===== config.mk =====
export PLATFORM = asap7
export DESIGN_NAME = nfifo_vc
export DESIGN_NICKNAME = d
export VERILOG_FILES = /design/src/rtl/nfifo_vc.sv
export SDC_FILE = /design/constraint.sdc
export NUM_CORES = 1
export LEC_CHECK = 0
export ABC_AREA = 1
export BUFFER_PORTS_ARGS = -buffer_cell BUFx2_ASAP7_75t_R
export CORE_UTILIZATION = 61
export CORNER = BC
export DETAILED_ROUTE_END_ITERATION = 7
export HOLD_SLACK_MARGIN = 10.0
export PLACE_DENSITY = 0.81
export RECOVER_POWER = 25
export SLEW_MARGIN = 20
export SYNTH_ARGS = -nofsm -noshare
export SYNTH_HDL_FRONTEND = slang
export SYNTH_SLANG_ARGS = --single-unit

===== constraint.sdc =====
# times in ps, capacitances in fF
create_clock -name clk_i -period 380 [get_ports clk_i]
set_input_delay 19 -clock clk_i [delete_from_list [all_inputs] [get_ports clk_i]]
set_output_delay 19 -clock clk_i [all_outputs]
set_load 0.5 [all_outputs]

===== src/rtl/nfifo_vc.sv =====
// Multi-channel FIFO: vc_num independent FIFOs sharing one storage array, with a registered read port.
// Optional sticky overflow/underflow flags are enabled by defining NFIFO_VC_ERR_EN.
module nfifo_vc #(
  parameter int width  = 32,
  parameter int depth  = 4,
  parameter int vc_num = 2
) (
  input  logic                      clk_i,
  input  logic                      rst_i,
  input  logic                      write_i,
  input  logic [$clog2(vc_num)-1:0] wvc_i,
  input  logic [width-1:0]          data_i,
  input  logic                      read_i,
  input  logic [$clog2(vc_num)-1:0] rvc_i,
  output logic [width-1:0]          data_o,
  output logic                      valid_o,
  output logic [vc_num-1:0]         empty_o,
  output logic [vc_num-1:0]         full_o,
  output logic                      ovf_o,
  output logic                      udf_o
);

  localparam int PW  = $clog2(depth);
  localparam int CW  = PW + 1;
  localparam int VCW = $clog2(vc_num);

  logic [width-1:0]  mem    [vc_num][depth];
  logic [PW-1:0]     wr_ptr [vc_num];
  logic [PW-1:0]     rd_ptr [vc_num];
  logic [CW-1:0]     count  [vc_num];
  logic [vc_num-1:0] wr_en;
  logic [vc_num-1:0] rd_en;
  logic              wvc_ok;
  logic              rvc_ok;

  // Channel selects beyond vc_num address nothing and are therefore rejected.
  assign wvc_ok = ({1'b0, wvc_i} < (VCW+1)'(vc_num));
  assign rvc_ok = ({1'b0, rvc_i} < (VCW+1)'(vc_num));

  generate
    for (genvar gi = 0; gi < vc_num; gi++) begin : g_chan
      assign empty_o[gi] = (count[gi] == '0);
      assign full_o[gi]  = (count[gi] == CW'(depth));
      assign wr_en[gi]   = write_i && wvc_ok && (wvc_i == VCW'(gi)) && !full_o[gi];
      assign rd_en[gi]   = read_i && rvc_ok && (rvc_i == VCW'(gi)) && !empty_o[gi];
    end
  endgenerate

  always_ff @(posedge clk_i or posedge rst_i) begin
    if (rst_i) begin
      for (int i = 0; i < vc_num; i++) begin
        wr_ptr[i] <= '0;
        rd_ptr[i] <= '0;
        count[i]  <= '0;
      end
      data_o  <= '0;
      valid_o <= 1'b0;
    end else begin
      for (int i = 0; i < vc_num; i++) begin
        if (wr_en[i]) wr_ptr[i] <= wr_ptr[i] + 1'b1;
        if (rd_en[i]) rd_ptr[i] <= rd_ptr[i] + 1'b1;
        if (wr_en[i] && !rd_en[i])
          count[i] <= count[i] + 1'b1;
        else if (!wr_en[i] && rd_en[i])
          count[i] <= count[i] - 1'b1;
      end
      valid_o <= |rd_en;
      if (|rd_en) data_o <= mem[rvc_i][rd_ptr[rvc_i]];
    end
  end

  // Storage is never reset: zeroed counters keep stale entries unreachable.
  always_ff @(posedge clk_i) begin
    if (|wr_en) mem[wvc_i][wr_ptr[wvc_i]] <= data_i;
  end

`ifdef NFIFO_VC_ERR_EN
  always_ff @(posedge clk_i or posedge rst_i) begin
    if (rst_i) begin
      ovf_o <= 1'b0;
      udf_o <= 1'b0;
    end else begin
      if (write_i && wvc_ok && full_o[wvc_i])  ovf_o <= 1'b1;
      if (read_i && rvc_ok && empty_o[rvc_i])  udf_o <= 1'b1;
    end
  end
`else
  assign ovf_o = 1'b0;
  assign udf_o = 1'b0;
`endif

endmodule


===== asap7_excerpts/config.mk =====
# Some lines of asap7/config.mk
# A value set with ?= is a default, which the design's own settings replace.
export DONT_USE_CELLS          = *x1p*_ASAP7* *xp*_ASAP7*
export DONT_USE_CELLS          += SDF* ICG*
export MIN_ROUTING_LAYER       ?= M2
export MIN_CLK_ROUTING_LAYER   ?= M4
export MAX_ROUTING_LAYER       ?= M7

===== asap7_excerpts/tech.lef =====
# Some lines of asap7/lef/asap7_tech_1x_201209.lef
LAYER M2
  TYPE ROUTING ;
  DIRECTION HORIZONTAL ;
  WIDTH 0.018 ;
  PITCH 0.045 0.036 ;
END M2
LAYER M3
  TYPE ROUTING ;
  DIRECTION VERTICAL ;
  PITCH 0.036 ;
  WIDTH 0.018 ;
END M3
LAYER M4
  TYPE ROUTING ;
  DIRECTION HORIZONTAL ;
  PITCH 0.048 ;
  WIDTH 0.024 ;
END M4
LAYER M5
  TYPE ROUTING ;
  DIRECTION VERTICAL ;
  PITCH 0.048 ;
  WIDTH 0.024 ;
END M5
LAYER M6
  TYPE ROUTING ;
  DIRECTION HORIZONTAL ;
  PITCH 0.064 ;
  WIDTH 0.032 ;
END M6
LAYER M7
  TYPE ROUTING ;
  DIRECTION VERTICAL ;
  PITCH 0.064 ;
  WIDTH 0.032 ;
  TYPE ROUTING ;
  DIRECTION VERTICAL ;
END M7
# Some lines of asap7/lef/asap7sc7p5t_28_R_1x_220121a.lef
SITE asap7sc7p5t
  CLASS CORE ;
  SIZE 0.054 BY 0.270 ;
END asap7sc7p5t

===== asap7_excerpts/setRC.tcl =====
# Some lines of asap7/setRC.tcl
# Resistance in kohm and capacitance in fF, per um of wire. Final timing uses extracted values instead.
set_layer_rc -layer M2 -resistance 4.62311E-02 -capacitance 1.84542E-01
set_layer_rc -layer M3 -resistance 3.63251E-02 -capacitance 1.53955E-01
set_layer_rc -layer M4 -resistance 2.03083E-02 -capacitance 1.89434E-01
set_layer_rc -layer M5 -resistance 1.93005E-02 -capacitance 1.71593E-01
set_layer_rc -layer M6 -resistance 1.18619E-02 -capacitance 1.76146E-01
set_layer_rc -layer M7 -resistance 1.25311E-02 -capacitance 1.47030E-01
set_wire_rc -signal -resistance 3.23151E-02 -capacitance 1.73323E-01
set_wire_rc -clock -resistance 5.13971E-02 -capacitance 1.44549E-01

===== asap7_excerpts/cells.lib =====
/* An excerpt, not the whole library; the values are those that the flow read. It holds, for a
   selection of cell families, the type with the most total area after synthesis (run 1). It also
   covers part of the worst setup path after layout (run 1). Some of that path's arcs have their
   delay table, with only the index points near the path's slews and loads. The other tables are
   samples, cut to their first index points. All files have the units and conditions of the first.
   Other cells, attributes and tables are omitted. */
/* asap7/lib/NLDM/asap7sc7p5t_AO_RVT_FF_nldm_211120.lib.gz */
library (asap7sc7p5t_AO_RVT_FF_nldm_211120) {
  delay_model : table_lookup;
  capacitive_load_unit (1,ff);
  leakage_power_unit : "1pW";
  time_unit : "1ps";
  voltage_unit : "1V";
  nom_temperature : 0;
  nom_voltage : 0.77;
  operating_conditions (PVT_0P77V_0C) {
    process : 1;
    temperature : 0;
    voltage : 0.77;
  }
  lu_table_template (delay_template_7x7_x1) {
    variable_1 : input_net_transition;
    variable_2 : total_output_net_capacitance;
  }
  cell (AO21x1_ASAP7_75t_R) {
    area : 0.08748;
    pin (Y) {
      direction : output;
      function : "(A1 * A2) + (B)";
      timing () {
        related_pin : "A1";
        timing_sense : positive_unate;
        timing_type : combinational;
        cell_fall (delay_template_7x7_x1) {
          index_1 ("160, 320");
          index_2 ("0.72, 1.44, 2.88, 5.76");
          values ( \
            "37.7409, 40.306, 44.4185, 51.5643", \
            "51.3679, 54.197, 58.655, 65.942" \
          );
        }
      }
    }
    pin (A1) {
      direction : input;
      capacitance : 0.620008;
      rise_capacitance : 0.620008;
      fall_capacitance : 0.611597;
    }
    pin (A2) {
      direction : input;
      capacitance : 0.634173;
      rise_capacitance : 0.634173;
      fall_capacitance : 0.634001;
    }
    pin (B) {
      direction : input;
      capacitance : 0.634463;
      rise_capacitance : 0.626818;
      fall_capacitance : 0.634463;
    }
  }
  cell (AOI21x1_ASAP7_75t_R) {
    area : 0.11664;
    leakage_power () {
      value : 80.7926;
    }
    pin (Y) {
      direction : output;
      function : "(!A1 * !B) + (!A2 * !B)";
    }
    pin (A1) {
      direction : input;
      capacitance : 1.23979;
      rise_capacitance : 1.22328;
      fall_capacitance : 1.23979;
    }
    pin (A2) {
      direction : input;
      capacitance : 1.08977;
      rise_capacitance : 1.08884;
      fall_capacitance : 1.08977;
    }
    pin (B) {
      direction : input;
      capacitance : 1.24162;
      rise_capacitance : 1.24162;
      fall_capacitance : 1.23913;
    }
  }
}
/* asap7/lib/NLDM/asap7sc7p5t_INVBUF_RVT_FF_nldm_220122.lib.gz */
library (asap7sc7p5t_INVBUF_RVT_FF_nldm_211120) {
  lu_table_template (delay_template_7x7_x1) {
    variable_1 : input_net_transition;
    variable_2 : total_output_net_capacitance;
  }
  cell (BUFx16f_ASAP7_75t_R) {
    area : 0.32076;
    pin (Y) {
      direction : output;
      function : "A";
      timing () {
        related_pin : "A";
        timing_sense : positive_unate;
        timing_type : combinational;
        cell_fall (delay_template_7x7_x1) {
          index_1 ("20, 40, 80");
          index_2 ("46.08, 92.16, 184.32");
          values ( \
            "27.3679, 35.5631, 51.3847", \
            "32.7089, 40.966, 56.8018", \
            "40.2297, 48.6164, 64.4996" \
          );
        }
      }
    }
    pin (A) {
      direction : input;
      capacitance : 2.5975;
      rise_capacitance : 2.59713;
      fall_capacitance : 2.5975;
    }
  }
  cell (BUFx24_ASAP7_75t_R) {
    area : 0.4374;
    pin (Y) {
      direction : output;
      function : "A";
      timing () {
        related_pin : "A";
        timing_sense : positive_unate;
        timing_type : combinational;
        cell_fall (delay_template_7x7_x1) {
          index_1 ("20, 40, 80");
          index_2 ("46.08, 92.16, 184.32");
          values ( \
            "29.6399, 36.8843, 50.4493", \
            "35.6936, 42.9291, 56.5393", \
            "44.5017, 51.9413, 65.6215" \
          );
        }
      }
    }
    pin (A) {
      direction : input;
      capacitance : 2.60735;
      rise_capacitance : 2.60735;
      fall_capacitance : 2.60404;
    }
  }
}
/* asap7/lib/NLDM/asap7sc7p5t_OA_RVT_FF_nldm_211120.lib.gz */
library (asap7sc7p5t_OA_RVT_FF_nldm_211120) {
  lu_table_template (delay_template_7x7_x1) {
    variable_1 : input_net_transition;
    variable_2 : total_output_net_capacitance;
  }
  cell (OAI21x1_ASAP7_75t_R) {
    area : 0.11664;
    leakage_power () {
      value : 91.5746;
    }
    pin (Y) {
      direction : output;
      function : "(!A1 * !A2) + (!B)";
      timing () {
        related_pin : "A2";
        timing_sense : negative_unate;
        timing_type : combinational;
        cell_rise (delay_template_7x7_x1) {
          index_1 ("10, 20, 40");
          index_2 ("11.52, 23.04, 46.08");
          values ( \
            "36.3768, 65.5727, 123.861", \
            "38.8103, 68.0325, 126.366", \
            "43.4584, 72.717, 131.206" \
          );
        }
      }
    }
    pin (A1) {
      direction : input;
      capacitance : 1.23921;
      rise_capacitance : 1.23921;
      fall_capacitance : 1.22492;
    }
    pin (A2) {
      direction : input;
      capacitance : 1.07892;
      rise_capacitance : 1.07761;
      fall_capacitance : 1.07892;
    }
    pin (B) {
      direction : input;
      capacitance : 1.37889;
      rise_capacitance : 1.37827;
      fall_capacitance : 1.37889;
    }
  }
}
/* asap7/lib/NLDM/asap7sc7p5t_SIMPLE_RVT_FF_nldm_211120.lib.gz */
library (asap7sc7p5t_SIMPLE_RVT_FF_nldm_250407) {
  lu_table_template (delay_template_7x7) {
    variable_1 : input_net_transition;
    variable_2 : total_output_net_capacitance;
  }
  cell (NAND2x2_ASAP7_75t_R) {
    area : 0.1458;
    cell_leakage_power : 146.047;
    leakage_power () {
      value : 146.047;
    }
    pin (Y) {
      direction : output;
      function : "(!A) + (!B)";
      timing () {
        related_pin : "B";
        timing_sense : negative_unate;
        timing_type : combinational;
        cell_rise (delay_template_7x7) {
          index_1 ("10, 20");
          index_2 ("1.44, 2.88");
          values ( \
            "7.92297, 10.0419", \
            "10.1703, 12.9648" \
          );
        }
      }
    }
    pin (A) {
      direction : input;
      capacitance : 2.09909;
      rise_capacitance : 2.09909;
      fall_capacitance : 2.03619;
    }
    pin (B) {
      direction : input;
      capacitance : 2.22176;
      rise_capacitance : 2.21795;
      fall_capacitance : 2.22176;
    }
  }
  cell (NOR2x1_ASAP7_75t_R) {
    area : 0.08748;
    cell_leakage_power : 45.8729;
    leakage_power () {
      value : 45.8729;
    }
    pin (Y) {
      direction : output;
      function : "(!A * !B)";
    }
    pin (A) {
      direction : input;
      capacitance : 1.08944;
      rise_capacitance : 1.05275;
      fall_capacitance : 1.08944;
    }
    pin (B) {
      direction : input;
      capacitance : 1.10419;
      rise_capacitance : 1.10419;
      fall_capacitance : 1.10223;
    }
  }
}
/* asap7/lib/NLDM/asap7sc7p5t_SEQ_RVT_FF_nldm_220123.lib */
library (asap7sc7p5t_SEQ_RVT_FF_nldm_220123) {
  lu_table_template (delay_template_7x7) {
    variable_1 : input_net_transition;
    variable_2 : total_output_net_capacitance;
  }
  power_lut_template (passive_power_template_7x1) {
    variable_1 : input_transition_time;
  }
  cell (DFFASRHQNx1_ASAP7_75t_R) {
    area : 0.37908;
    pin (QN) {
      direction : output;
      function : "IQN";
      timing () {
        related_pin : "CLK";
        timing_sense : non_unate;
        timing_type : rising_edge;
        cell_rise (delay_template_7x7) {
          index_1 ("10, 20");
          index_2 ("1.44, 2.88, 5.76");
          values ( \
            "42.001, 47.8334, 57.5094", \
            "44.7092, 50.5411, 60.2201" \
          );
        }
      }
    }
    pin (CLK) {
      direction : input;
      capacitance : 0.503152;
      rise_capacitance : 0.503152;
      fall_capacitance : 0.502958;
    }
    pin (D) {
      direction : input;
      capacitance : 0.623429;
      rise_capacitance : 0.623429;
      fall_capacitance : 0.620511;
    }
    pin (RESETN) {
      direction : input;
      capacitance : 0.802909;
      rise_capacitance : 0.802909;
      fall_capacitance : 0.800303;
    }
    pin (SETN) {
      direction : input;
      capacitance : 1.16446;
      rise_capacitance : 1.16211;
      fall_capacitance : 1.16446;
    }
    ff (IQN,IQNN) {
      clear : "!SETN";
      clocked_on : "CLK";
      next_state : "!D";
      preset : "!RESETN";
    }
  }
  cell (DFFHQNx1_ASAP7_75t_R) {
    area : 0.2916;
    leakage_power () {
      value : 150.698;
    }
    pin (QN) {
      direction : output;
      function : "IQN";
    }
    pin (CLK) {
      direction : input;
      capacitance : 0.52201;
      rise_capacitance : 0.517449;
      fall_capacitance : 0.52201;
      internal_power () {
        when : "(!D * !QN)";
        fall_power (passive_power_template_7x1) {
          index_1 ("5, 10, 20");
          values ( \
            "0.729938, 0.724046, 0.718802" \
          );
        }
      }
    }
    pin (D) {
      direction : input;
      capacitance : 0.62135;
      rise_capacitance : 0.62135;
      fall_capacitance : 0.619256;
    }
    ff (IQN,IQNN) {
      clocked_on : "CLK";
      next_state : "!D";
    }
  }
}

# Word level (Yosys, flattened, before mapping)
# Memories as Yosys holds them, arrays and structs flattened.
# Index checks and enable logic that the tools add are counted.
# op_classes
n_mux	17
eq_ne	2
addsub	8
bitwise_logic	6
reduce_logical	27
order_cmp	5
# ops
operator	count
$mux W128	1
$mux W32	3
$bmux W32 S2	1
$demux W32 S2	1
$logic_and A1 B1 Y1	13
$mux W2	6
$mux W3	4
$add A2 B1 Y2 const B	4
$logic_not A1 Y1	8
$add A3 B1 Y3 const B	2
$eq A3 B3 Y1 const B	2
$ge A3 B3 Y1 const B	2
$logic_not A3 Y1	2
$not A2 Y3	2
$sub A3 B1 Y3 const B	2
$ge A2 B2 Y1 const B	2
$not A1 Y2	2
$reduce_bool A2 Y1	2
$reduce_or A2 Y1	2
$lt A3 B1 Y1 const B	1
$not A1 Y1	2
$mux W1	1
# word_totals
ramBits	256
in_bits	38
elab_cells	74
mem_count	1
out_inout_bits	39
regBits	47
# mem_list
memory	depth	word_bits	read_ports	rd_ports_with_merged_regs	write_ports	line	rtl
mem	2	128	1	0	1	27	logic [width-1:0] mem [vc_num][depth];

# Longest topological paths before layout
# Gate-level depths: netlist (run 1).
# logic_depth
depth_word	10
depth_mapped	10
depth_no_buf	7

# Least setup slack after synthesis (run 1)
# No wires, ideal clock.
# synth_path
kind	register to register
from	reg count[0] (netlist name)
to	mem mem[1][100] (netlist name)
slack_ps	161.9
period_less_slack_ps	218.1
path_buffers	2
arrival_time_ps	202.8
stages_incl_launch_ff	9
required_ps	364.7
setup_time_ps	15.3
cell_sequence	DFFASRHQNx1 NAND2x2 OAI21x1 AOI21x1 BUFx6f NAND2x2 BUFx12f NAND2x2 NAND2x2
# synth_between
elab_chain_cells	6
# synth_rtl
item	line	rtl
from (decl)	30	logic [CW-1:0] count [vc_num];
from (signal, indexed assignment)	63	count[i] <= count[i] + 1'b1;
from (signal, indexed assignment)	65	count[i] <= count[i] - 1'b1;
$eq A3 B3 Y1	43	assign full_o[gi] = (count[gi] == CW'(depth));
$logic_not A1 Y1	44	assign wr_en[gi] = write_i && wvc_ok && (wvc_i == VCW'(gi)) && !full_o[gi];
$logic_and A1 B1 Y1	44	
$reduce_or A2 Y1	74	if (|wr_en) mem[wvc_i][wr_ptr[wvc_i]] <= data_i;
$mux W1	74	
$mux W128 (not written as such)	74	
to (decl)	27	
# Every way passes these cells.

# Worst setup path after layout (run 1)
# layout_path
from	reg count[0] (netlist name)
to	mem mem[0][49] (netlist name)
# Same word-level chain as after synthesis.

# Use of the excerpt's cells after synthesis (run 1)
# synth_cells_by_type
lib_cell	count	total_area_um2
DFFHQNx1	256	74.650
AOI21x1	255	29.743
NAND2x2	196	28.577
DFFASRHQNx1	47	17.817
NOR2x1	180	15.746
OAI21x1	110	12.830
AO21x1	130	11.372
types not in the excerpt (22)	822	86.095
all cells	1996	276.830

# Worst setup path after layout (run 1), arc by arc
# Extracted parasitics: loads include the wires, and delays are computed at the effective capacitance, not at the whole load.
# layout_launch
kind	register to register
launch_clk_at_ps	64.6
# layout_path_arcs
lib_cell	arc	edges	wire_delay_in_ps	input_transition_ps	fanout	load_cap_fF	arc_delay_ps	t_out_ps
DFFASRHQNx1	CLK->QN	rise->rise	0.0	13.7	3	3.64	51.3	115.9
NAND2x1	B->Y	rise->fall	0.2	32.4	5	5.68	22.9	139.1
OAI21x1	A2->Y	fall->rise	0.4	33.2	9	12.22	42.8	182.2
AOI21x1	A1->Y	rise->fall	1.7	79.9	2	4.98	31.4	215.3
BUFx24	A->Y	fall->fall	0.3	42.4	51	92.23	34.5	250.0
BUFx16f	A->Y	fall->fall	6.6	37.7	47	84.54	28.2	284.8
AO21x1	A1->Y	fall->fall	65.1	205.3	1	2.28	46.6	396.5
NAND2x2	B->Y	fall->rise	0.2	18.0	1	0.76	8.4	405.1
# layout_path_end
arrival_time_ps	405.2
required_ps	434.4
slack_ps	29.2

==> results of run 1 <==
-- what timing repair did --
action | 4_1_cts | 5_1_grt
hold endpoints to repair | 285 | 0
endpoints found under the setup margin | 0 | 0
setup buffers | 0 | 0
hold buffers | 143 | 0
gates resized for setup | 0 | 0
-- flip-flops by register name, summed over array words and instances, names as in the netlist --
name and flops:
wr_ptr 4, count 6, rd_ptr 4, mem 256
valid_o 1, data_o 32
-- synth_stat cells, drive strengths merged --
| cell | count | area share |
|---|---|---|
| AOI21 | 255 | 0.11 |
| AO21 | 130 | 0.041 |
| AND2 | 33 | 0.011 |
| INV | 249 | 0.040 |
| XNOR2 | 6 | 0.0035 |
| DFFASRHQN | 47 | 0.064 |
| NOR2 | 244 | 0.091 |
| XOR2 | 6 | 0.0035 |
| OAI21 | 110 | 0.046 |
| NAND2 | 322 | 0.14 |
| BUF | 174 | 0.063 |
| DFFHQN | 256 | 0.27 |
| TIEHI | 1 | 0.00016 |
| OA21 | 32 | 0.012 |
| TIELO | 1 | 0.00016 |
| NAND3 | 130 | 0.10 |
-- layout make-up --
class / instances / area share
tie cells: 49 / 0.00730
inverters: 249 / 0.0377
repair buffers: 258 / 0.0733
clock buffers: 22 / 0.0192
clock inverters: 7 / 0.00204
flip-flops and latches: 303 / 0.315
well taps: 156 / 0.0155
multi-input cells: 1268 / 0.530
-- critical path, cell delays in order, from the launching register on --
cell         delay, ps
DFFASRHQNx1         51
NAND2x1             23
OAI21x1             43
AOI21x1             31
BUFx24              34
BUFx16f             28
AO21x1              47
NAND2x2              8
-- report_power, final --
group | leakage, nW | switching, mW | internal, mW
clock network | 5.97 | 0.436 | 0.423
registers | 45.2 | 0.327 | 2.34
logic | 120 | 2.19 | 1.40
-- cell families after synthesis --
family	after synthesis	share of synthesized area
DFF	303	0.334
AOI/OAI and AO/OA	527	0.207
xor gates and xnor gates	12	0.00695
and+or+nand+nor	729	0.349
buffers and inverters	423	0.103
other	2	0.000316
-- worst max-delay path by stage --
stage / end / slack (ps)
after floorplan: mem[1][100] / 162
after global placement: mem[0][50] / 89
after detailed placement: mem[0][49] / 72
after CTS: mem[0][49] / 70
after global routing: mem[0][49] / 24
final: mem[0][49] / 29
-- metal layers --
| layer | track usage | vias up | routed length [um] |
|---|---|---|---|
| M1 | - | 6425 | - |
| M2 | 0.261 | 9365 | 1810 |
| M3 | 0.243 | 673 | 2560 |
| M4 | 0.0162 | 72 | 364 |
| M5 | 0.0138 | 0 | 86 |
| M6 | 0 | 0 | 0 |
| M7 | 0 | - | 0 |
-- placed cells by master (no fill, tap or decap), types with 68 or more instances in the layout --
cell type  netlist  routed
DFFHQNx1       256     256
OAI21x1        110     110
BUFx2          121     220
NOR2x1         180     182
NAND2x1        126     128
NAND2x2        196     194
INVx1          245     243
AOI21x1        255     255
AO21x1         130     130
NAND3x1         68      68
==> summary.md, run 1 <==
| Metric | Value |
|---|---|
| Fin crit share | `0.923` |
| Crit path DAT | `approximately 410 ps` |
| Clock slew at reported path FFs | `16 ps` |
| Seq/Total Area, Yosys | `0.334` |
| Area Overhead vs Synth | `6.01%` |
| Max-slew violations | `0` |
| Top-level I/O count | `77` |
| Clk sink count | `slightly above 300` |
| Yosys warnings | `1` |
| Fin. Hold Viols | `0` |
| Type of origin of the critical path | `flip-flop` |
| CP Max Fanout | `51` |
| Final hold slack | `8.62 ps` |
| Die Wd | `around 23 um` |
| Leakage | `171 nW` |
| Cells after DPL | `roughly 2100` |
| Port bufs | `74` |
| Clock Latency Late Sink | `67 ps` |
| Reg2reg end | `mem[0][49]` |
| Run status | `finished, final reports clean` |
| Fin crit period | `about 350 ps` |
| Hpwl dp | `3.04 mm` |
| Final WS setup | `29.2 ps` |
| Mean Syn Cell Area | `~0.14 um^2` |
| Pre-CTS WS | `71.6 ps` |
| Power per Cell Area | `24300 nW/um^2` |
| R2R depth | `7` |
| TritonCTS Buffers | `17` |
| N_diodes | `0` |
| Rows | `between 70 and 80` |
| Area of the multi-input gates | `156 um^2` |
| ANT nets after route | `0` |
| Remaining global-route overflow | `0` |
| CP Capture Type | `flip-flop` |
| Global Route Usage Sum | `0.111` |
| CP Data Required Time | `~430 ps` |
| Final wirelength | `4.83 mm` |
| Final Core Density | `0.655` |
| Final Setup Violations | `0` |
| CTS H-Tree Depth | `1` |
| Drt via density | `7.15` |
| Reg2reg start | `count[0]` |
| Setup Crit Path Kind | `reg -> reg` |
| Total number of vias | `16500` |
| Core box area | `~450 um^2` |
| Placed inst area | `between 200 and 300 um^2` |
| Slew @ Worst Pin | `257 ps` |
| First-pass GRT wire length | `7.91 mm` |
| 1st-iter DRT viols | `212` |
| Max Fclk | `between 2 and 3 GHz` |
| Final GP Congestion | `0.548` |
| Maxcap violations | `0` |
| DRC viols | `0` |
| Root Buffer | `BUFx8` |
| Tot Pwr | `7.12 mW` |
| FF/Latch Area | `92.5 um^2` |
| Critical Path Start | `count[0]` |
| Cell Count, Final, Fillers Out | `2312` |
| TritonCTS clock tree | `done` |
| Total iterations of the first detailed-routing run | `4` |
| Post-synth cell types | `29` |
| Syn Inst Count | `1996` |
| Worst vdd ir | `approximately 0.0092 V` |
| Worst rel slew slack | `0.196` |
| Initial core utilization | `0.618` |
| RSZ-0062 raised after global routing | `no` |
| Area of the die | `between 500 and 600 um^2` |
| Worst min-delay path class | `in -> async` |
| WL/cell | `2.09 um` |
| Number of global-route vias before repair | `16100` |
| CTS Buffer Depth | `3` |
| Share of layout cells above drive strength 1 | `0.319` |
| Fin Setup TNS | `0 ps` |
| Worst Skew | `7.04 ps` |
| Synthesized area | `277 um^2` |
| Largest net degree at the start of global routing | `98` |
| Register-to-register setup slack | `29 ps` |
| Fill cells | `around 2200` |
| Finished Cell Area | `293 um^2` |
| Post-layout nets | `2184` |
| Die Y | `23.3 um` |
| Seq cells post-synth | `just over 300` |
(Power assumes the default switching activity.)
==> inputs of run 2 (changes only) <==
--- a/config.mk
+++ b/config.mk
@@ -7,6 +7,7 @@
 export LEC_CHECK = 0
 export ABC_AREA = 1
 export BUFFER_PORTS_ARGS = -buffer_cell BUFx2_ASAP7_75t_R
+export CORE_MARGIN = 1.2
 export CORE_UTILIZATION = 61
 export CORNER = BC
 export DETAILED_ROUTE_END_ITERATION = 7
==> run 2 against run 1 <==
Compared with the run above: largest power group unchanged; cell area up 2.2%; count of clock-buffer cells in the layout up 41; the flow now finishes with violations (max-slew violations); sequential power about the same; critical path type unchanged.
==> summary.md, run 2 (synthesis gave the netlist of run 1 again) <==
| Metric | Value |
|---|---|
| Final hold slack | `14.0 ps (was 8.62 ps)` |
| WL M3 | `2.59 mm (was 2.56 mm)` |
| RSZ-0062 raised after global routing | `no (unchanged)` |
| Power per Cell Area | `24500 nW/um^2 (was 24300 nW/um^2)` |
| Cell Count, Final, Fillers Out | `2406 (was 2312)` |
| Worst min-delay path class | `in -> reg (was in -> async)` |
| Most frequent cells in the layout | `284 x BUFx2, 256 x DFFHQNx1, 255 x AOI21x1 (was 256 x DFFHQNx1, 255 x AOI21x1, 243 x INVx1)` |
| Largest net degree at the start of global routing | `99 (was 98)` |
| FF/Latch Area | `92.5 um^2 (unchanged)` |
| Leakage | `174 nW (was 171 nW)` |
| Run status | `complete, but fails checks (was finished, final reports clean)` |
| TritonCTS Buffers | `37 (was 17)` |
| N_diodes | `0 (unchanged)` |
| Clock slew at reported path FFs | `12 ps (was 16 ps)` |
| WL/cell | `2.08 um (was 2.09 um)` |
| Share of layout cells above drive strength 1 | `0.347 (was 0.319)` |
| Total iterations of the first detailed-routing run | `4 (unchanged)` |
| Drt via density | `6.98 (was 7.15)` |
| Max Fclk | `3.03 GHz (was 2.85 GHz)` |
| Cells after DPL | `2144 (was 2139)` |
| M2 Track Usage GR | `0.261 (about the same)` |
| M2 WL | `1.88 mm (was 1.81 mm)` |
| Rows | `78 (unchanged)` |
| Initial core utilization | `0.619 (was 0.618)` |
| Fin crit period | `330 ps (was 351 ps)` |
| Fill cells | `2184 (was 2193)` |
| Slew @ Worst Pin | `376 ps (was 257 ps)` |
| Tot Pwr | `7.35 mW (was 7.12 mW)` |
| Global Route Usage Sum | `0.110 (was 0.111)` |
| Global routing's busiest layer | `M2 (unchanged)` |
| Worst vdd ir | `0.0112 V (was 0.00917 V)` |
| Number of global-route vias before repair | `16100 (about the same)` |
| Final Setup Violations | `0 (unchanged)` |
| Total number of vias | `16800 (was 16500)` |
| CP Max Fanout | `58 (was 51)` |
| Area Overhead vs Synth | `8.32% (was 6.01%)` |
| Violated checks | `max-slew violations` |
| M4 usage | `0.0180 (was 0.0162)` |
| Final GP Congestion | `0.533 (was 0.548)` |
| DRC viols | `0 (unchanged)` |
| Setup Crit Path Kind | `reg -> reg (unchanged)` |
| ANT nets after route | `0 (unchanged)` |
| Post-layout nets | `2262 (was 2184)` |
| Clk sink count | `303 (unchanged)` |
| Final Core Density | `0.671 (was 0.655)` |
| Fin Setup TNS | `0 ps (unchanged)` |
| Fin. Hold Viols | `0 (unchanged)` |
| Max FFs per register | `256 (unchanged)` |
| Pre-CTS WS | `84.0 ps (was 71.6 ps)` |
| WL M4 | `429 um (was 364 um)` |
| First-pass GRT wire length | `8.14 mm (was 7.91 mm)` |
| Final wirelength | `5.01 mm (was 4.83 mm)` |
| Root Buffer | `BUFx4 (was BUFx8)` |
| Die Wd | `23.7 um (was 23.3 um)` |
| Top-level I/O count | `77 (unchanged)` |
| Clock Latency Late Sink | `73 ps (was 67 ps)` |
| Area of the multi-input gates | `155 um^2 (was 156 um^2)` |
| CP Capture Type | `flip-flop (unchanged)` |
| Placed inst area | `277 um^2 (about the same)` |
| Crit path DAT | `392 ps (was 405 ps)` |
| CP Data Required Time | `442 ps (was 434 ps)` |
| Core box area | `447 um^2 (was 448 um^2)` |
| Hpwl dp | `3.16 mm (was 3.04 mm)` |
| Remaining global-route overflow | `0 (unchanged)` |
| Maxcap violations | `0 (unchanged)` |
| Die Y | `23.7 um (was 23.3 um)` |
| Fin crit share | `0.868 (was 0.923)` |
| Most common cell after layout, fill and taps aside | `BUFx2 (was DFFHQNx1)` |
| Max-slew violations | `50 (was 0)` |
| Port bufs | `74 (unchanged)` |
| CTS Buffer Depth | `3 (unchanged)` |
| Final WS setup | `50.2 ps (was 29.2 ps)` |
| Worst Skew | `4.52 ps (was 7.04 ps)` |
| Area of the die | `562 um^2 (was 543 um^2)` |
| TritonCTS clock tree | `done (unchanged)` |
| Register-to-register setup slack | `50 ps (was 29 ps)` |
| Grt M3 use | `0.234 (was 0.243)` |
| Finished Cell Area | `300 um^2 (was 293 um^2)` |
| Worst rel slew slack | `-0.176 (was 0.196)` |
| 1st-iter DRT viols | `280 (was 212)` |
| Type of origin of the critical path | `flip-flop (unchanged)` |
| CTS H-Tree Depth | `2 (was 1)` |
==> run 2: cell types whose count changed in the layout (fill, tap and decap cells not counted), moves of 2 or more <==
cell and delta:
INVx3 -3, BUFx4f +7, BUFx2 +64, BUFx4 +5, BUFx8 +32, BUFx16f -15, BUFx24 -2, BUFx3 +4
BUFx6f +3
==> run 2: worst max-delay path, stage by stage (launching register included) <==
cell,delay (ps)
DFFASRHQNx1,50
NAND2x1,23
OAI21x1,42
AOI21x1,32
BUFx6f,38
AO21x1,49
NAND2x2,9
==> run 2: worst paths after layout <==
| check | to | from | depth (start not counted) |
|---|---|---|---|
| worst max-delay path | mem[0][47] | count[0] | 6 |
| worst min-delay path | mem[0][73] | data_i[9] | 6 |
| worst max register to register | mem[0][47] | count[0] | 6 |
| worst min register to register | mem[0][96] | mem[0][96] | 2 |
| max in group asynchronous | data_o[17] | rst_i | 6 |
| min in group asynchronous | rd_ptr[2] | rst_i | 6 |
==> run 2: layout make-up <==
cell class                 count  share of cell area
multi-input combinational   1268               0.518
clock inverter                 2            0.000389
clock buffer                  63              0.0301
tie                           49             0.00715
inverter                     249              0.0369
sequential                   303               0.308
timing repair buffer         316              0.0835
tap                          156              0.0152
==> run 2: per-layer routing <==
metal	vias up	share of wire
M1	6593	-
M2	9353	0.38
M3	742	0.52
M4	97	0.086
M5	0	0.021
M6	0	0
M7	-	0
==> run 2: timing repair <==
action / 4_1_cts / 5_1_grt
endpoints found under the hold margin: 323 / 0
gates resized for setup: 0 / 0
hold buffers: 197 / 0
setup buffers: 0 / 0
==> run 2: power breakdown <==
group          total (mW)  internal, mW  switching, mW
registers            2.67          2.35          0.326
clock network        1.02         0.581          0.441
logic                3.66          1.44           2.21
total                7.35          4.37           2.98
==> inputs of run 3 (changes only) <==
--- a/config.mk
+++ b/config.mk
@@ -8,11 +8,11 @@
 export ABC_AREA = 1
 export BUFFER_PORTS_ARGS = -buffer_cell BUFx2_ASAP7_75t_R
 export CORE_MARGIN = 1.2
-export CORE_UTILIZATION = 61
+export CORE_UTILIZATION = 65
 export CORNER = BC
 export DETAILED_ROUTE_END_ITERATION = 7
 export HOLD_SLACK_MARGIN = 10.0
-export PLACE_DENSITY = 0.81
+export PLACE_DENSITY = 0.85
 export RECOVER_POWER = 25
 export SLEW_MARGIN = 20
 export SYNTH_ARGS = -nofsm -noshare
==> run 3 against run 2 <==
Compared with the run above: the run now ends clean; global-route usage is 0.43 points higher; utilization is 4.0 points higher; worst setup slack better by 16 ps; wire length is 1.9% lower; cell count is 1.8% lower; sequential share of layout area is 0.40 points higher; total power is 1.8% lower; clock skew is 0.87 ps higher; critical path depth is 1 higher; largest cell class unchanged.
==> summary.md, run 3 (synthesis gave the netlist of run 1 again) <==
| Metric | Value |
|---|---|
| Rows | `75 (was 78)` |
| Number of global-route vias before repair | `16200 (was 16100)` |
| Core box area | `417 um^2 (was 447 um^2)` |
| Setup Crit Path Kind | `reg -> reg (unchanged)` |
| Hold buffers post-CTS | `161 (was 197)` |
| TritonCTS clock tree | `done (unchanged)` |
| Clk sink count | `303 (unchanged)` |
| WL/cell | `2.08 um (about the same)` |
| Beginning of the worst hold path | `data_i[31] (was data_i[9])` |
| Fin. Hold Viols | `0 (unchanged)` |
| CP Data Required Time | `435 ps (was 442 ps)` |
| Hpwl dp | `3.10 mm (was 3.16 mm)` |
| N_diodes | `0 (unchanged)` |
| Final wirelength | `4.92 mm (was 5.01 mm)` |
| Post-CTS Resized | `0 (unchanged)` |
| Area Overhead vs Synth | `6.92% (was 8.32%)` |
| CP max-delay cell | `NOR2x1 (was DFFASRHQNx1)` |
| Final hold slack | `12.4 ps (was 14.0 ps)` |
| Worst rel slew slack | `0.327 (was -0.176)` |
| Global Route Usage Sum | `0.114 (was 0.110)` |
| First-pass GRT wire length | `8.07 mm (was 8.14 mm)` |
| Max Fclk | `3.19 GHz (was 3.03 GHz)` |
| CP cell instances | `NAND2x1, NOR2x1, NOR2x1, NOR2x1, BUFx6f, AND2x2, AOI21x1 (was NAND2x1, OAI21x1, AOI21x1, BUFx6f, AO21x1, NAND2x2)` |
| CTS Buffer Depth | `3 (unchanged)` |
| Worst min-delay path class | `in -> reg (unchanged)` |
| ANT nets after route | `0 (unchanged)` |
| Drt via density | `7.07 (was 6.98)` |
| Post-layout nets | `2225 (was 2262)` |
| Max-slew violations | `0 (was 50)` |
| Max incr delay on CP | `67 ps (was 50 ps)` |
| Top-level I/O count | `77 (unchanged)` |
| Post-CTS setup buffer count | `0 (unchanged)` |
| Die Wd | `23.0 um (was 23.7 um)` |
| Total number of vias | `16700 (was 16800)` |
| Remaining global-route overflow | `0 (unchanged)` |
| Crit path DAT | `369 ps (was 392 ps)` |
| Final GP Congestion | `0.542 (was 0.533)` |
| Power per Cell Area | `24400 nW/um^2 (was 24500 nW/um^2)` |
| Type of origin of the critical path | `flip-flop (unchanged)` |
| Leakage | `171 nW (was 174 nW)` |
| Maxcap violations | `0 (unchanged)` |
| Max FFs per register | `256 (unchanged)` |
| Clock Latency Late Sink | `72 ps (was 73 ps)` |
| Fin crit share | `0.826 (was 0.868)` |
| Final Setup Violations | `0 (unchanged)` |
| Die Y | `23.0 um (was 23.7 um)` |
| RSZ-0062 raised after global routing | `no (unchanged)` |
| Area of the die | `531 um^2 (was 562 um^2)` |
| CTS H-Tree Depth | `2 (unchanged)` |
| 1st-iter DRT viols | `387 (was 280)` |
| Slew @ Worst Pin | `215 ps (was 376 ps)` |
| Most common cell after layout, fill and taps aside | `BUFx2 (unchanged)` |
| CP Max Fanout | `27 (was 58)` |
| Worst vdd ir | `0.0102 V (was 0.0112 V)` |
| DRC viols | `0 (unchanged)` |
| Critical Path Most Common Cell | `NOR2x1` |
| Fin crit period | `314 ps (was 330 ps)` |
| Initial core utilization | `0.664 (was 0.619)` |
| Critical Path Start | `count[3] (was count[0])` |
| Clock slew at reported path FFs | `12 ps (about the same)` |
| Reg2reg start | `count[3] (was count[0])` |
| Largest net degree at the start of global routing | `103 (was 99)` |
| Total iterations of the first detailed-routing run | `4 (unchanged)` |
| Share of layout cells above drive strength 1 | `0.336 (was 0.347)` |
| TritonCTS Buffers | `37 (unchanged)` |
| Most frequent cells in the layout | `257 x BUFx2, 256 x DFFHQNx1, 255 x AOI21x1 (was 284 x BUFx2, 256 x DFFHQNx1, 255 x AOI21x1)` |
| Root Buffer | `BUFx4 (unchanged)` |
| Fin Setup TNS | `0 ps (unchanged)` |
| Port bufs | `74 (unchanged)` |
| CP Capture Type | `flip-flop (unchanged)` |
| Run status | `finished, final reports clean (was complete, but fails checks)` |
| Worst Skew | `5.39 ps (was 4.52 ps)` |
[run 3: changes by cell type in the layout (fill, tap and decap cells not counted), moves of 2 or more]
| cell | change |
|---|---|
| BUFx4f | -5 |
| BUFx2 | -27 |
| BUFx12 | -2 |
| INVx3 | +2 |
| BUFx8 | -4 |
[run 3: power breakdown]
| group | internal (mW) | total [mW] | switching (mW) |
|---|---|---|---|
| combinational | 1.41 | 3.61 | 2.20 |
| clock | 0.503 | 0.938 | 0.435 |
| sequential | 2.34 | 2.67 | 0.326 |
| total | 4.26 | 7.22 | 2.96 |
[run 3: final timing paths]
path	to	slack, ps	cells after the start
hold / removal	mem[0][95]	12	6
max in group asynchronous	data_o[2]	302	6
setup reg to reg	data_o[18]	66	7
setup / recovery	data_o[18]	66	7
hold reg to reg	mem[0][96]	43	2
min in group asynchronous	data_o[26]	34	6
[run 3: layout make-up]
| cell class | count | area, um^2 |
|---|---|---|
| tie | 49 | 2.14 |
| clock buffer | 61 | 7.98 |
| clock inverter | 4 | 0.262 |
| inverter | 249 | 11.1 |
| tap | 150 | 4.37 |
| multi-input combinational | 1268 | 155 |
| timing repair buffer | 279 | 22.2 |
| sequential | 303 | 92.5 |
| fill | 1966 | 121 |
[run 3: per-layer routing]
layer / global-route usage / vias to the layer above / routed length [um]
M1: - / 6527 / -
M2: 0.268 / 9303 / 1760
M3: 0.246 / 778 / 2610
M4: 0.0191 / 98 / 452
M5: 0.0183 / 0 / 101
M6: 0 / 0 / 0
M7: 0 / - / 0
[run 3: critical path, delay by kind of cell, from the launching register on]
kind            cells  cell delay [ps]
compound gates      1                9
buf+inv             1               42
flops               1               51
simple gates        5              171
[run 3: metrics by stage]
| stage | utilization | cell area, um^2 | power (mW) | setup WS [ps] | std cells |
|---|---|---|---|---|---|
| after CTS | 0.711 | 296 | 7.23 | 88.6 | 2362 |
| after floorplan | - | 279 | 5.93 | 162 | 2043 |
| after detailed placement | 0.663 | 276 | 6.23 | 101 | 2136 |
| final | 0.710 | 296 | 7.22 | 66.1 | 2363 |
| after global routing | 0.710 | 296 | 7.46 | 52.9 | 2363 |
| after global placement | 0.663 | 276 | 6.16 | 104 | 2136 |
